[src/rtl/corg_pkg.sv]
// Shared definitions for the instruction-memory loader slice.
// Holds the loader FSM state type and the default memory geometry.
package corg_pkg;

    localparam int unsigned IMEM_ADDR_W = 8;
    localparam int unsigned INSTR_W     = 16;

    typedef enum logic [2:0] {
        StIdle   = 3'd0,
        StLenHi  = 3'd1,
        StLenLo  = 3'd2,
        StDataHi = 3'd3,
        StDataLo = 3'd4,
        StDone   = 3'd5,
        StErr    = 3'd6
    } loader_state_t;

endpackage

[src/rtl/imem_loader_if.sv]
// Loader bundle: control (start), byte stream (valid/ready/data), instruction
// memory write port and status outputs.
//   master : loader side (drives ready, write port and status)
//   slave  : environment side (drives start and the byte stream)
interface imem_loader_if
    import corg_pkg::*;
#(
    parameter int unsigned ADDR_W = IMEM_ADDR_W,
    parameter int unsigned DATA_W = INSTR_W
);

    logic              start;
    logic              byte_valid;
    logic [7:0]        byte_data;
    logic              byte_ready;
    logic              mem_we;
    logic [ADDR_W-1:0] mem_addr;
    logic [DATA_W-1:0] mem_wdata;
    logic              cpu_hold;
    logic              busy;
    logic              done;
    logic              error;

    modport master (
        input  start, byte_valid, byte_data,
        output byte_ready, mem_we, mem_addr, mem_wdata, cpu_hold, busy, done, error
    );

    modport slave (
        output start, byte_valid, byte_data,
        input  byte_ready, mem_we, mem_addr, mem_wdata, cpu_hold, busy, done, error
    );

endinterface

[src/rtl/imem_loader_byte_pair_packer.sv]
// Latches the high byte of an instruction and presents {hi, lo} combinationally.
//   clk, rst   : clock and synchronous active-high reset
//   load_hi_i  : capture byte_i as the high byte
//   byte_i     : stream byte (high byte when loading, low byte otherwise)
//   word_o     : {latched high byte, byte_i}
module byte_pair_packer (
    input  logic        clk,
    input  logic        rst,
    input  logic        load_hi_i,
    input  logic [7:0]  byte_i,
    output logic [15:0] word_o
);

    logic [7:0] hi_q, hi_d;

    always_comb begin
        hi_d = hi_q;
        if (load_hi_i) begin
            hi_d = byte_i;
        end
    end

    always_ff @(posedge clk) begin
        if (rst) begin
            hi_q <= 8'h00;
        end else begin
            hi_q <= hi_d;
        end
    end

    assign word_o = {hi_q, byte_i};

endmodule

[src/rtl/imem_loader.sv]
// Program loader: parses a length-prefixed big-endian byte stream, packs byte
// pairs into instructions and writes them to consecutive words from 0.
//   clk, rst : clock and synchronous active-high reset
//   bus      : start, byte stream (valid/ready/data), memory write port
//              (mem_we/mem_addr/mem_wdata) and status (cpu_hold/busy/done/error)
module imem_loader
    import corg_pkg::*;
#(
    parameter int unsigned ADDR_W = IMEM_ADDR_W,
    parameter int unsigned DATA_W = INSTR_W
) (
    input  logic          clk,
    input  logic          rst,
    imem_loader_if.master bus
);

    // Counter is one bit wider than the address so a full 2^ADDR_W load ends
    // without wrapping.
    localparam int unsigned     CntW   = ADDR_W + 1;
    localparam logic [16:0]     LenMax = 17'(1) << ADDR_W;
    localparam logic [CntW-1:0] CntOne = CntW'(1);

    loader_state_t     state_q, state_d;
    logic [7:0]        len_hi_q, len_hi_d;
    logic [CntW-1:0]   len_q, len_d;
    logic [CntW-1:0]   cnt_q, cnt_d;
    logic              we_q, we_d;
    logic [ADDR_W-1:0] addr_q, addr_d;
    logic [DATA_W-1:0] wdata_q, wdata_d;

    logic              in_load;
    logic              accept;
    logic              load_hi;
    logic [15:0]       len_full;
    logic [15:0]       word;
    logic [CntW-1:0]   cnt_inc;

    assign in_load  = (state_q == StLenHi) || (state_q == StLenLo) ||
                      (state_q == StDataHi) || (state_q == StDataLo);
    assign accept   = bus.byte_valid && in_load;
    assign load_hi  = accept && (state_q == StDataHi);
    assign len_full = {len_hi_q, bus.byte_data};
    assign cnt_inc  = cnt_q + CntOne;

    byte_pair_packer u_packer (
        .clk       (clk),
        .rst       (rst),
        .load_hi_i (load_hi),
        .byte_i    (bus.byte_data),
        .word_o    (word)
    );

    always_comb begin
        state_d  = state_q;
        len_hi_d = len_hi_q;
        len_d    = len_q;
        cnt_d    = cnt_q;
        we_d     = 1'b0;
        addr_d   = addr_q;
        wdata_d  = wdata_q;

        unique case (state_q)
            StIdle, StDone, StErr: begin
                if (bus.start) begin
                    state_d = StLenHi;
                    cnt_d   = '0;
                end
            end
            StLenHi: begin
                if (accept) begin
                    len_hi_d = bus.byte_data;
                    state_d  = StLenLo;
                end
            end
            StLenLo: begin
                if (accept) begin
                    if (len_full == 16'h0000) begin
                        state_d = StDone;
                    end else if ({1'b0, len_full} > LenMax) begin
                        state_d = StErr;
                    end else begin
                        len_d   = len_full[CntW-1:0];
                        state_d = StDataHi;
                    end
                end
            end
            StDataHi: begin
                if (accept) begin
                    state_d = StDataLo;
                end
            end
            StDataLo: begin
                if (accept) begin
                    we_d    = 1'b1;
                    addr_d  = cnt_q[ADDR_W-1:0];
                    wdata_d = DATA_W'(word);
                    cnt_d   = cnt_inc;
                    state_d = (cnt_inc == len_q) ? StDone : StDataHi;
                end
            end
            default: begin
                state_d = StIdle;
            end
        endcase
    end

    always_ff @(posedge clk) begin
        if (rst) begin
            state_q  <= StIdle;
            len_hi_q <= 8'h00;
            len_q    <= '0;
            cnt_q    <= '0;
            we_q     <= 1'b0;
            addr_q   <= '0;
            wdata_q  <= '0;
        end else begin
            state_q  <= state_d;
            len_hi_q <= len_hi_d;
            len_q    <= len_d;
            cnt_q    <= cnt_d;
            we_q     <= we_d;
            addr_q   <= addr_d;
            wdata_q  <= wdata_d;
        end
    end

    assign bus.byte_ready = in_load;
    assign bus.busy       = in_load;
    assign bus.cpu_hold   = in_load;
    assign bus.done       = (state_q == StDone);
    assign bus.error      = (state_q == StErr);
    assign bus.mem_we     = we_q;
    assign bus.mem_addr   = addr_q;
    assign bus.mem_wdata  = wdata_q;

endmodule

[src/flat_wrapper.sv]
// flat-port wrapper written by rule: the top's interface ports become plain ports
module imem_loader_flat import corg_pkg::*;
#(
    parameter int unsigned ADDR_W = IMEM_ADDR_W,
    parameter int unsigned DATA_W = INSTR_W
)
  (clk, rst, bus_start, bus_byte_valid, bus_byte_data, bus_byte_ready, bus_mem_we, bus_mem_addr, bus_mem_wdata, bus_cpu_hold, bus_busy, bus_done, bus_error);
  imem_loader_if #(.ADDR_W(ADDR_W), .DATA_W(DATA_W)) bus_i ();
  input  logic clk;
  input  logic rst;
  input wire logic [$bits(bus_i.start)-1:0] bus_start;
  input wire logic [$bits(bus_i.byte_valid)-1:0] bus_byte_valid;
  input wire logic [$bits(bus_i.byte_data)-1:0] bus_byte_data;
  output wire logic [$bits(bus_i.byte_ready)-1:0] bus_byte_ready;
  output wire logic [$bits(bus_i.mem_we)-1:0] bus_mem_we;
  output wire logic [$bits(bus_i.mem_addr)-1:0] bus_mem_addr;
  output wire logic [$bits(bus_i.mem_wdata)-1:0] bus_mem_wdata;
  output wire logic [$bits(bus_i.cpu_hold)-1:0] bus_cpu_hold;
  output wire logic [$bits(bus_i.busy)-1:0] bus_busy;
  output wire logic [$bits(bus_i.done)-1:0] bus_done;
  output wire logic [$bits(bus_i.error)-1:0] bus_error;
  assign bus_i.start = bus_start;
  assign bus_i.byte_valid = bus_byte_valid;
  assign bus_i.byte_data = bus_byte_data;
  assign bus_byte_ready = bus_i.byte_ready;
  assign bus_mem_we = bus_i.mem_we;
  assign bus_mem_addr = bus_i.mem_addr;
  assign bus_mem_wdata = bus_i.mem_wdata;
  assign bus_cpu_hold = bus_i.cpu_hold;
  assign bus_busy = bus_i.busy;
  assign bus_done = bus_i.done;
  assign bus_error = bus_i.error;
  imem_loader #(.ADDR_W(ADDR_W), .DATA_W(DATA_W)) u_core (.clk(clk), .rst(rst), .bus(bus_i));
endmodule
[config.mk]
export PLATFORM = ihp-sg13g2
export DESIGN_NAME = imem_loader_flat
export DESIGN_NICKNAME = d
export VERILOG_FILES = /design/src/rtl/corg_pkg.sv /design/src/rtl/imem_loader_if.sv /design/src/rtl/imem_loader_byte_pair_packer.sv /design/src/rtl/imem_loader.sv /design/src/flat_wrapper.sv
export SDC_FILE = /design/constraint.sdc
export NUM_CORES = 1
export LEC_CHECK = 0
export BUFFER_PORTS_ARGS = -buffer_cell sg13g2_buf_2
export CAP_MARGIN = 20
export CORE_MARGIN = 35
export CORE_UTILIZATION = 40
export CTS_CLUSTER_SIZE = 4
export DETAILED_ROUTE_END_ITERATION = 16
export PLACE_DENSITY = 0.6
export RECOVER_POWER = 50
export SYNTH_ARGS = -nofsm -noshare
export SYNTH_HDL_FRONTEND = slang
export SYNTH_SLANG_ARGS = --single-unit
export TNS_END_PERCENT = 5
[constraint.sdc]
create_clock -name clk -period 2.55 [get_ports clk]
set_input_delay 0.255 -clock clk [delete_from_list [all_inputs] [get_ports clk]]
set_output_delay 0.255 -clock clk [all_outputs]
set_load 0.005 [all_outputs]
Yosys cells after proc, flatten, opt, wreduce, memory -nomap -nowiden

Index checks and enable logic that the tools add are counted.

$lt $le $gt $ge: 1
Reductions and logical operators: 15
Muxes and demuxes: 13
$add $sub $neg: 1
Bitwise operators: 3
Equality and inequality tests: 12

Operators by type and width:

| cell                  | count |
|---|---|
| $mux W3               | 8 |
| $mux W9               | 2 |
| $pmux W9 S2           | 1 |
| $gt A16 B9 Y1 const B | 1 |
| $logic_not A16 Y1     | 1 |
| $pmux W3 S5           | 1 |
| $add A9 B1 Y9 const B | 1 |
| $eq A3 B3 Y1 const B  | 3 |
| $eq A9 B9 Y1          | 1 |
| $ne A2 B1 Y1 const B  | 4 |
| $eq A3 B2 Y1 const B  | 2 |
| $reduce_and A5 Y1     | 1 |
| $reduce_and A2 Y1     | 2 |
| $reduce_and A4 Y1     | 1 |
| $eq A3 B1 Y1 const B  | 1 |
| $logic_not A3 Y1      | 1 |
| $logic_or A1 B1 Y1    | 3 |
| $not A1 Y1            | 3 |
| $reduce_and A3 Y1     | 1 |
| $reduce_or A3 Y1      | 1 |
| $logic_and A1 B1 Y1   | 2 |
| $ne A2 B2 Y1 const B  | 1 |
| $reduce_bool A2 Y1    | 1 |
| $reduce_or A2 Y1      | 1 |
| $mux W1               | 1 |

Register bits after elaboration: 62
Bits of input ports: 12
Word-level logic and storage cells: 53
Output and inout port bits: 30

Logic depth before layout (Yosys ltp)

Gate-level depths: netlist of the first run.

Word-level depth: 7
Gate-level depth with buffers: 8
Depth with buffers taken out: 6

Hierarchy

From an unflattened synthesis of the first run, not the netlist that was laid out.

Cell total of the unflattened synthesis: 376
Area, all modules: 6009.1 sq um

By module, submodules not included:

| module           | area each (sq um) | instances | cells an instance | sequential area each (sq um) |
|---|---|---|---|---|
| imem_loader      | 5325.0            | 1         | 334               | 2645.4 |
| byte_pair_packer | 684.0             | 1         | 42                | 391.9 |

Worst setup path before layout of the first run

Ideal clock, no wire load.

Path kind: register to register
Start point: register u_core.cnt_q[1]
End point: register u_core.state_q[1]
Period minus slack after synthesis: 1.385 ns
Setup slack: 1.165 ns
Arrival time: 1.266 ns
Cell stages (with the launch flop): 9
Library setup time: 0.119 ns
Data required time: 2.431 ns
Buffers on the path: 2
Path through: dfrbpq_1 -> buf_8 -> and4_1 -> buf_8 -> nand4_1 -> or4_1 -> nand4_1 -> nand4_1 -> a21o_1

Word-level cells in the longest chain between the ends: 5

RTL lines:

| what                     | RTL line           | source |
|---|---|---|
| start: declaration       | imem_loader.sv:26  | `logic [CntW-1:0] cnt_q, cnt_d;` |
| start signal: assignment | imem_loader.sv:120 | `cnt_q <= cnt_d;` |
| $add A9 B1 Y9            | imem_loader.sv:43  | `assign cnt_inc = cnt_q + CntOne;` |
| $eq A9 B9 Y1             | imem_loader.sv:98  | `state_d = (cnt_inc == len_q) ? StDone : StDataHi;` |
| $mux W3                  | imem_loader.sv:98  |  |
| $mux W3                  | imem_loader.sv:93  | `if (accept) begin` |
| $pmux W3 S5              | imem_loader.sv:62  | `unique case (state_q)` |
| end signal: assignment   | imem_loader.sv:109 | `state_q <= StIdle;` |
| end signal: assignment   | imem_loader.sv:117 | `state_q <= state_d;` |
| end: declaration         | imem_loader.sv:23  | `loader_state_t state_q, state_d;` |

Every way passes these cells. The select of a mux whose other input is x is not followed.
A chain may end at the register's enable or synchronous reset.

Worst setup path after layout of the first run

Start point: register u_core.state_q[2]
End point: register u_core.cnt_q[3]

Word-level cells in the longest chain between the ends: 7
Elaborated cells on any way between the ends: 17
Those cells by class: eq/ne: 8; mux: 1; reduce/logical: 8

RTL lines:

| what                                                | RTL line          | source |
|---|---|---|
| $eq A3 B1 Y1 / $eq A3 B2 Y1 (equally long branches) | imem_loader.sv:38 | `assign in_load = (state_q == StLenHi) \|\| (state_q == StLenLo) \|\|` |
| $logic_or A1 B1 Y1 (2 in a row)                     | imem_loader.sv:38 |  |
| $logic_or A1 B1 Y1                                  | imem_loader.sv:39 | `(state_q == StDataHi) \|\| (state_q == StDataLo);` |
| $logic_and A1 B1 Y1                                 | imem_loader.sv:40 | `assign accept = bus.byte_valid && in_load;` |
| $ne A2 B1 Y1 (no line)                              | --                |  |
| $reduce_and A3 Y1 (no line)                         | --                |  |

Parallel ways exist; a longest one is shown, timed or not.

==> impl_metrics.env, run 1 <==
export IMPL_outcome="finished with violations"
export IMPL_violations="max-fanout violations"
export IMPL_dr_pass1_iters=4
export IMPL_tightest_slew_ns=0.4221
export IMPL_synth_seq_cells=62
export IMPL_fp_dieArea_sq_um=36160
export IMPL_cp_startpoint="u_core.state_q[2]$_SDFFE_PP0P_"
export IMPL_fmax_mhz=622.1
export IMPL_endpoint_kind="flop"
export IMPL_cts_clk_slew_worst_paths_ns=0.03
export IMPL_wl_per_cell_um=23.24
export IMPL_dpl_worst_slack_ns=0.9456
export IMPL_r2r_cells=9
export IMPL_seq_area_frac_synth=0.5259
export IMPL_initial_core_util=0.4107
export IMPL_worstPathRequired_ns=2.75
export IMPL_slew_headroom=0.8317
export IMPL_drv_fanout=1
export IMPL_drt_wl_total_um=11390
export IMPL_rsz0062_at_grt="no"
export IMPL_synth_area_per_cell_sq_um=15.57
export IMPL_path_delay_family="buffers and inverters"
export IMPL_vias_per_cell=5.514
export IMPL_synth_cells=371
export IMPL_grt_util_all_layers=0.04388
export IMPL_nWellTaps=0
export IMPL_core_sq_um=14060
export IMPL_crit_cells=9
export IMPL_drcViolationCount=0
export IMPL_fin_crit_ns=1.608
export IMPL_grt_overflow=0
export IMPL_power_leakage_nw=465.0
export IMPL_startpoint_type="flop"
export IMPL_worstHoldPathType="in2reg"
export IMPL_final_layout_size_suffix_gt1_frac=0.06939
export IMPL_io_pins=42
export IMPL_r2r_end="u_core.cnt_q[3]$_SDFFE_PP0P_"
export IMPL_diodes=0
export IMPL_final_util=0.4892
export IMPL_io_buffers=41
export IMPL_critPathMostFrequentCell="buf_1"
export IMPL_slowest_delay_ns=0.24
export IMPL_ys_flop_type="dfrbpq_1"
export IMPL_path_cells="buf_1 > buf_1 > mux2_1 > mux2_1 > a22oi_1 > buf_1 > a21o_1 > a22oi_1 > nor2_1"
export IMPL_yosysWarnings=1
export IMPL_num_vias=2702
export IMPL_grt_pass1_wl_um=17990
export IMPL_area_growth_pct=19.10
export IMPL_synth_area_top_cells="dfrbpq_1, nand2_1, a21oi_1, buf_1, o21ai_1"
export IMPL_fin_setup_tns_ns=0
export IMPL_synth_area_sq_um=5775
export IMPL_cts_resized=0
export IMPL_crit_type="reg2reg"
export IMPL_clock_path_buffers=2
export IMPL_root_buffer="buf_4"
export IMPL_setup_violations=0
export IMPL_maxCapViolations=0
export IMPL_ys_top_cells_by_count="nand2_1, a21oi_1, dfrbpq_1"
export IMPL_synth_most_common_cell="nand2_1"
export IMPL_slew_viol_final=0
export IMPL_cts_tree="built"
export IMPL_critPathArrivalTime_ns=1.81
export IMPL_synth_largest_area_cell="dfrbpq_1"
export IMPL_antenna_found_initial=0
export IMPL_timing_final_crit_share=0.6304
export IMPL_postCtsHoldBufs=0
export IMPL_critPathSlowestCell="dfrbpq_1"
export IMPL_hold_viol=0
export IMPL_fillerInstances=876
export IMPL_dpl_hpwl_um=8841
export IMPL_htree_levels=4
export IMPL_cts_setup_buffers=0
export IMPL_cp_num_buf_inv=3
export IMPL_drt_iter0_drc=91
export IMPL_nets=502
export IMPL_final_cells=490
export IMPL_setup_slack_ns=0.9425
export IMPL_finalPower_mw=2.599
export IMPL_insertion_delay_ns=0.33
export IMPL_peakVddDrop_mv=5.048
export IMPL_grt_max_degree=17
export IMPL_crit_end="u_core.cnt_q[3]$_SDFFE_PP0P_"
export IMPL_antenna_left=0
export IMPL_dp_cells=471
export IMPL_netlist_area_leader_share=0.5259
export IMPL_reg2reg_slack_ns=0.94
export IMPL_grt_pass1_vias=2764
export IMPL_synthDistinctLibCells=26
export IMPL_rows=31
export IMPL_critical_path_peak_fanout=8
export IMPL_numCtsBuffers=17
export IMPL_rr_startpoint="u_core.state_q[2]$_SDFFE_PP0P_"
export IMPL_place_congestion=0.4996
export IMPL_die_width_um=190.2
export IMPL_powerDensity_nw_per_um2=377.9
export IMPL_die_h_um=190.2
export IMPL_fin_worst_skew_ns=0.008569
export IMPL_cts_sinks=62
registers in the layout (all words and copies together) (netlist names):
| register | count |
|---|---|
| u_core.u_packer.hi_q | 8 |
| u_core.len_hi_q | 8 |
| u_core.bus.mem_wdata | 16 |
| u_core.state_q | 3 |
| u_core.len_q | 9 |
| u_core.bus.mem_we | 1 |
| u_core.bus.mem_addr | 8 |
| u_core.cnt_q | 9 |
where the power goes:
group,internal [mW],total (mW),switching [mW]
clock,0.474,0.749,0.274
combinational,0.156,0.410,0.254
sequential,1.40,1.44,0.0358
per-layer routing:
metal | GRT usage | up-vias | routed length (um)
Metal3 | 0.07375 | 42 | 5382
Metal5 | 0 | - | 0
Metal4 | 0 | 0 | 237
Metal1 | - | 1471 | -
Metal2 | 0.1048 | 1189 | 5769
how the worst min path moves through the flow:
stage	from	end	slack, ns	cells past startpoint
floorplan	u_core.u_packer.hi_q[2]$_SDFFE_PP0P_	u_core.bus.mem_wdata[10]$_SDFFE_PP0P_	0.27	2
global placement	u_core.u_packer.hi_q[0]$_SDFFE_PP0P_	u_core.bus.mem_wdata[8]$_SDFFE_PP0P_	0.29	2
detailed placement	u_core.u_packer.hi_q[0]$_SDFFE_PP0P_	u_core.bus.mem_wdata[8]$_SDFFE_PP0P_	0.29	2
CTS	bus_byte_data[0]	u_core.u_packer.hi_q[0]$_SDFFE_PP0P_	0.14	3
global route	bus_byte_data[0]	u_core.u_packer.hi_q[0]$_SDFFE_PP0P_	0.12	3
finish	bus_byte_data[4]	u_core.len_hi_q[4]$_SDFFE_PP0P_	0.15	3
worst register-to-register path: stages, from the launching register on:
cell and delay [ns]:
dfrbpq_1 0.24, buf_1 0.16, buf_1 0.14, mux2_1 0.19, mux2_1 0.12, a22oi_1 0.16, buf_1 0.22, a21o_1 0.12
a22oi_1 0.07, nor2_1 0.06
cell families (layout without fill, tap and decap cells):
family	count (synthesis)	in the layout	synth area share
other	1	62	0.001257
DFF	62	62	0.5259
and+or+nand+nor	170	170	0.2457
muxes	3	3	0.009425
AOI/OAI and AO/OA	91	91	0.1470
buffers and inverters	36	94	0.05058
xor gates and xnor gates	8	8	0.02011
per-stage QoR:
stage	instance area [sq um]	hold WS, ns
finish	6878	0.1543
global route	6878	0.1175
CTS	6931	0.1406
detailed placement	6528	0.2881
global placement	6528	0.2857
floorplan	6218	0.2732
cells in the final DEF (no fill, tap or decap), drive strengths merged:
master,n
nand2,96
buf,82
a21oi,65
dfrbpq,62
tiehi,62
o21ai,18
nor2,15
inv,12
nand2b,10
nand4,8
nand3,7
nor2b,6
and2,6
xnor2,6
nor3,6
and3,5
nor4,5
a21o,5
mux2,3
a22oi,3
or4,3
nand3b,2
xor2,2
and4,1
area by class of cell:
cell class                 instances  area [sq um]  area share
tie                               62         450.0     0.06542
multi-input combinational        272          2431      0.3535
inverter                          10         54.43    0.007913
clock inverter                     2         10.89    0.001583
timing repair buffer              65         502.6     0.07307
clock buffer                      17         391.9     0.05698
sequential                        62          3037      0.4416
(Power assumes the default switching activity.)
==> run 2, diff against run 1 <==
==> constraint.sdc (replaced) <==
create_clock -name clk -period 1.6 [get_ports clk]
set_input_delay 0.16 -clock clk [delete_from_list [all_inputs] [get_ports clk]]
set_output_delay 0.16 -clock clk [all_outputs]
set_load 0.005 [all_outputs]
==> impl_metrics.env, run 2 (same netlist as run 1, synthesis figures left out) <==
export IMPL_die_h_um=190.2
export IMPL_io_pins=42
export IMPL_final_layout_size_suffix_gt1_frac=0.06400
export IMPL_rsz0062_at_grt="no"
export IMPL_dr_pass1_iters=6
export IMPL_largest_reg_flops=16
export IMPL_outcome="finished with violations"
export IMPL_holdWs_ns=0.04920
export IMPL_area_growth_pct=20.30
export IMPL_clockPowerShare=0.286
export IMPL_io_buffers=41
export IMPL_cts_clk_slew_worst_paths_ns=0.03
export IMPL_final_cell_mix="nand2_1, a21oi_1, dfrbpq_1, tiehi, buf_1"
export IMPL_critical_path_peak_fanout=6
export IMPL_fin_setup_tns_ns=0
export IMPL_mostFrequentLayoutCell="nand2_1"
export IMPL_htree_levels=4
export IMPL_p_sw_mw=0.9021
export IMPL_grt_util_all_layers=0.04401
export IMPL_cts_resized=0
export IMPL_use_metal3=0.07299
export IMPL_dpl_hpwl_um=9024
export IMPL_vias_per_cell=5.394
export IMPL_final_cells=500
export IMPL_worstHoldPathType="in2reg"
export IMPL_core_sq_um=14060
export IMPL_power_switching_share=0.2166
export IMPL_endpoint_kind="flop"
export IMPL_busiest_layer="Metal2"
export IMPL_tightest_slew_ns=0.3718
export IMPL_fmax_mhz=696.1
export IMPL_rr_startpoint="u_core.cnt_q[3]$_SDFFE_PP0P_"
export IMPL_clock_path_buffers=2
export IMPL_dp_cells=481
export IMPL_cp_startpoint="u_core.cnt_q[3]$_SDFFE_PP0P_"
export IMPL_startpoint_type="flop"
export IMPL_hold_viol=0
export IMPL_violations="max-fanout violations"
export IMPL_cts_sinks=62
export IMPL_wl_per_cell_um=23.00
export IMPL_num_vias=2697
export IMPL_crit_type="reg2reg"
export IMPL_setup_violations=0
export IMPL_diodes=0
export IMPL_rows=31
export IMPL_worstPathRequired_ns=1.78
export IMPL_numCtsBuffers=17
export IMPL_timing_final_crit_share=0.8979
export IMPL_power_leakage_nw=463.2
export IMPL_maxCapViolations=0
export IMPL_drt_iter0_drc=78
export IMPL_grt_overflow=0
export IMPL_insertion_delay_ns=0.33
export IMPL_drv_fanout=1
export IMPL_peakVddDrop_mv=6.453
export IMPL_root_buffer="buf_4"
export IMPL_drt_wl_total_um=11500
export IMPL_fin_worst_skew_ns=0.003980
export IMPL_seqPwrFrac=0.551
export IMPL_place_congestion=0.4988
export IMPL_hold_path_startpoint="bus_byte_data[1]"
export IMPL_critPathArrivalTime_ns=1.61
export IMPL_gr_usage_metal4=0
export IMPL_p_int_mw=3.262
export IMPL_postCtsHoldBufs=0
export IMPL_grt_pass1_wl_um=18080
export IMPL_antenna_found_initial=0
export IMPL_drcViolationCount=0
export IMPL_cts_setup_buffers=0
export IMPL_fp_dieArea_sq_um=36160
export IMPL_nWellTaps=0
export IMPL_fin_crit_ns=1.437
export IMPL_grtUsagemetal2=0.1064
export IMPL_slew_viol_final=0
export IMPL_comb_power_share=0.163
export IMPL_die_width_um=190.2
export IMPL_slew_headroom=0.8517
export IMPL_cts_tree="built"
export IMPL_grt_pass1_vias=2730
export IMPL_powerDensity_nw_per_um2=599.4
export IMPL_nets=512
export IMPL_antenna_left=0
export IMPL_grt_max_degree=17
export IMPL_initial_core_util=0.4107
run 2: metrics by stage:
step / utilization / power (mW) / setup slack, ns / instance area [sq um]
final: 0.4941 / 4.164 / 0.1634 / 6947
after detailed placement: 0.4694 / 3.010 / 0.1478 / 6601
after global placement: 0.4694 / 3.003 / 0.1394 / 6601
after floorplan: - / 2.768 / 0.2151 / 6218
after CTS: 0.4981 / 4.219 / 0.1262 / 7004
after global routing: 0.4941 / 4.371 / 0.03458 / 6947
run 2: power groups by stage:
stage	clock (mW)	sequential [mW]	combinational (mW)
floorplan	0	2.30	0.471
global placement	0	2.31	0.691
detailed placement	0	2.31	0.697
CTS	1.23	2.29	0.701
global route	1.30	2.30	0.772
finish	1.19	2.29	0.679
run 2: final timing paths:
kind	slack [ns]	end	cells after the start
worst min register to register	0.29	u_core.bus.mem_addr[0]$_SDFFE_PP0P_	2
worst max register to register	0.16	u_core.state_q[2]$_SDFFE_PP0P_	6
worst max-delay path	0.16	u_core.state_q[2]$_SDFFE_PP0P_	6
worst min-delay path	0.05	u_core.len_q[1]$_SDFFE_PP0P_	3
run 2: critical path: stages (launching register included):
cell and delay (ns):
dfrbpq_1 0.23, and4_1 0.25, nand4_1 0.19, or4_1 0.22, nand4_1 0.05, nand4_1 0.16, o21ai_1 0.18
run 2: cell type report:
cell class	instances	area, sq um
clock buffers	17	391.9
clock inverters	2	10.89
fillers	866	7114
inverters	10	54.43
multi-input cells	272	2431
flip-flops and latches	62	3037
tie cells	62	450.0
repair buffers	75	571.5
run 2: layer usage:
metal	part of all wire	wire (um)
Metal3	0.47	5445
Metal5	0.00096	11
Metal2	0.51	5838
Metal4	0.018	204
==> run 3, diff against run 2 <==
--- a/config.mk
+++ b/config.mk
@@ -5,15 +5,17 @@
 export SDC_FILE = /design/constraint.sdc
 export NUM_CORES = 1
 export LEC_CHECK = 0
+export ABC_AREA = 1
 export BUFFER_PORTS_ARGS = -buffer_cell sg13g2_buf_2
 export CAP_MARGIN = 20
 export CORE_MARGIN = 35
 export CORE_UTILIZATION = 40
 export CTS_CLUSTER_SIZE = 4
 export DETAILED_ROUTE_END_ITERATION = 16
-export PLACE_DENSITY = 0.6
+export PLACE_DENSITY = 0.59
 export RECOVER_POWER = 50
 export SYNTH_ARGS = -nofsm -noshare
 export SYNTH_HDL_FRONTEND = slang
+export SYNTH_HIERARCHICAL = 1
 export SYNTH_SLANG_ARGS = --single-unit
 export TNS_END_PERCENT = 5
==> impl_metrics.env, run 3 <==
export IMPL_synth_seq_cells=62
export IMPL_io_buffers=41
export IMPL_power_switching_share=0.2256
export IMPL_r2r_end="u_core/state_q[2]$_SDFFE_PP0P_"
export IMPL_largest_reg_flops=16
export IMPL_area_growth_pct=18.70
export IMPL_grt_pass1_wl_um=16980
export IMPL_final_cell_mix="inv_1, nand2_1, dfrbpq_1, tiehi, buf_1"
export IMPL_die_h_um=191.1
export IMPL_holdPathStages=3
export IMPL_num_vias=2665
export IMPL_worstHoldPathType="in2reg"
export IMPL_clock_path_buffers=2
export IMPL_ys_flop_type="dfrbpq_1"
export IMPL_p_int_mw=3.521
export IMPL_rr_startpoint="u_core/cnt_q[0]$_SDFFE_PP0P_"
export IMPL_synthDistinctLibCells=26
export IMPL_wl_metal4_um=44
export IMPL_fin_crit_ns=1.399
export IMPL_clockPowerShare=0.259
export IMPL_fillerInstances=866
export IMPL_insertion_delay_ns=0.32
export IMPL_drcViolationCount=0
export IMPL_seq_area_frac_synth=0.5175
export IMPL_rsz0062_at_grt="no"
export IMPL_grt_max_degree=17
export IMPL_nets=535
export IMPL_synth_area_sq_um=5870
export IMPL_numCtsBuffers=17
export IMPL_vias_per_cell=5.096
export IMPL_antenna_found_initial=0
export IMPL_wl_per_cell_um=21.21
export IMPL_fin_worst_skew_ns=0.002026
export IMPL_wl_metal2_um=5666
export IMPL_reg2reg_slack_ns=0.20
export IMPL_io_pins=42
export IMPL_netlist_area_leader_share=0.5175
export IMPL_initial_core_util=0.4141
export IMPL_diodes=0
export IMPL_grt_util_all_layers=0.04132
export IMPL_die_width_um=191.1
export IMPL_antenna_left=0
export IMPL_slew_headroom=0.9126
export IMPL_rows=31
export IMPL_slew_viol_final=0
export IMPL_yosysWarnings=5
export IMPL_wl_metal3_um=5357
export IMPL_r2r_cells=9
export IMPL_drt_wl_total_um=11100
export IMPL_violations="max-fanout violations"
export IMPL_timing_final_crit_share=0.8744
export IMPL_htree_levels=4
export IMPL_setup_slack_ns=0.2010
export IMPL_core_sq_um=14170
export IMPL_dr_pass1_iters=4
export IMPL_root_buffer="buf_4"
export IMPL_place_congestion=0.5153
export IMPL_synth_area_top_cells="dfrbpq_1, a21oi_1, nand2_1, o21ai_1, inv_1"
export IMPL_final_layout_size_suffix_gt1_frac=0.1013
export IMPL_nWellTaps=0
export IMPL_crit_type="reg2reg"
export IMPL_grt_pass1_vias=2751
export IMPL_hold_viol=0
export IMPL_fin_setup_tns_ns=0
export IMPL_peakVddDrop_mv=27.55
export IMPL_final_util=0.4916
export IMPL_maxCapViolations=0
export IMPL_cts_setup_buffers=0
export IMPL_synth_cells=399
export IMPL_powerDensity_nw_per_um2=652.6
export IMPL_drt_iter0_drc=66
export IMPL_drv_fanout=1
export IMPL_synth_area_per_cell_sq_um=14.71
export IMPL_dpl_worst_slack_ns=0.1523
export IMPL_setup_violations=0
export IMPL_hold_path_startpoint="bus_byte_data[7]"
export IMPL_fmax_mhz=714.8
export IMPL_dpl_hpwl_um=8830
export IMPL_final_cells=523
export IMPL_tightest_slew_ns=0.2192
export IMPL_comb_power_share=0.183
export IMPL_critPathArrivalTime_ns=1.60
export IMPL_worstPathRequired_ns=1.80
export IMPL_power_leakage_nw=474.4
export IMPL_dp_cells=503
export IMPL_startpoint_type="flop"
export IMPL_synth_largest_area_cell="dfrbpq_1"
export IMPL_cts_resized=0
export IMPL_min_to="u_core/bus.mem_wdata[7]$_SDFFE_PP0P_"
export IMPL_cts_tree="built"
export IMPL_grt_overflow=0
export IMPL_critical_path_peak_fanout=6
export IMPL_ys_top_cells_by_count="inv_1, dfrbpq_1, nand2_1"
export IMPL_endpoint_kind="flop"
export IMPL_p_sw_mw=1.026
export IMPL_cts_sinks=62
export IMPL_synth_most_common_cell="inv_1"
export IMPL_outcome="finished with violations"
export IMPL_cts_clk_slew_worst_paths_ns=0.03
export IMPL_fp_dieArea_sq_um=36530
export IMPL_seqPwrFrac=0.559
export IMPL_mostFrequentLayoutCell="inv_1"
[run 3: cell count changes in the layout (fill, tap and decap cells not counted), moves of 4 or more]
cell / previous run / this run
a21o_1: 5 / 0
buf_1: 60 / 55
nor2b_1: 6 / 2
nor4_1: 5 / 0
o21ai_1: 18 / 47
and3_1: 5 / 0
nor2b_2: 0 / 9
a21oi_1: 65 / 50
and2_1: 6 / 0
inv_1: 12 / 74
nand3_1: 7 / 16
nand2_1: 96 / 62
nor3_1: 6 / 1
nand2_2: 0 / 7
[run 3: how the worst max path moves through the flow]
stage,from,endpoint,slack (ns),depth (start not counted)
global route,u_core/cnt_q[0]$_SDFFE_PP0P_,u_core/state_q[2]$_SDFFE_PP0P_,0.05,10
floorplan,u_core/cnt_q[0]$_SDFFE_PP0P_,u_core/state_q[2]$_SDFFE_PP0P_,0.39,9
CTS,u_core/cnt_q[0]$_SDFFE_PP0P_,u_core/state_q[2]$_SDFFE_PP0P_,0.21,9
global placement,bus_byte_data[2],u_core/len_q[7]$_SDFFE_PP0P_,0.25,9
finish,u_core/cnt_q[0]$_SDFFE_PP0P_,u_core/state_q[2]$_SDFFE_PP0P_,0.20,9
detailed placement,bus_byte_data[2],u_core/len_q[2]$_SDFFE_PP0P_,0.15,9
[run 3: worst max-delay path: stages, from the launching register on]
cell and delay [ns]:
dfrbpq_1 0.26, nand2_2 0.10, nor3_2 0.12, nand3_1 0.18, nor2b_2 0.10, nand2_1 0.11, nand2_1 0.07, xor2_1 0.12
nand4_1 0.13, a21oi_1 0.08
[run 3: layer usage]
metal	vias up	share of wire	global-route usage
Metal1	1490	-	-
Metal2	1160	0.51	0.09122
Metal3	13	0.48	0.07539
Metal4	2	0.0040	0
Metal5	-	0.0023	0
[run 3: per-stage QoR]
step	hold slack [ns]	cell area [sq um]	power, mW
2_1_floorplan	0.2595	6305	3.117
3_3_place_gp	0.2734	6637	3.429
3_5_place_dp	0.2780	6637	3.440
4_1_cts	0.01239	7056	4.636
5_1_grt	0.01736	6967	4.779
6_report	0.02580	6967	4.547
[run 3: power groups by stage]
| stage | Clock, mW | Combinational (mW) | Sequential, mW |
|---|---|---|---|
| floorplan | 0 | 0.579 | 2.54 |
| global placement | 0 | 0.869 | 2.56 |
| detailed placement | 0 | 0.875 | 2.56 |
| CTS | 1.21 | 0.881 | 2.54 |
| global route | 1.27 | 0.952 | 2.56 |
| finish | 1.18 | 0.830 | 2.54 |
[run 3: repair_timing]
| action | in CTS | in global routing |
|---|---|---|
| hold endpoints to repair | 1 | 0 |
| hold buffers | 1 | 0 |
| endpoints found under the setup margin | 0 | 0 |
[run 3: kinds of logic (layout without fill, tap and decap cells)]
| logic type | Yosys count | count (layout) | share of synthesized area |
|---|---|---|---|
| xor+xnor | 5 | 5 | 0.01236 |
| compound gates | 102 | 102 | 0.1604 |
| simple gates | 130 | 130 | 0.1929 |
| flops | 62 | 62 | 0.5175 |
| other cells | 2 | 62 | 0.002473 |
| buf+inv | 98 | 162 | 0.1144 |
[run 3: area by class of cell]
type / count / area, sq um / share of cell area
flip-flops and latches: 62 / 3037 / 0.4359
multi-input cells: 237 / 2136 / 0.3065
repair buffers: 70 / 542.5 / 0.07786
tie cells: 62 / 450.0 / 0.06458
inverters: 73 / 399.2 / 0.05729
clock buffers: 17 / 391.9 / 0.05625
clock inverters: 2 / 10.89 / 0.001562
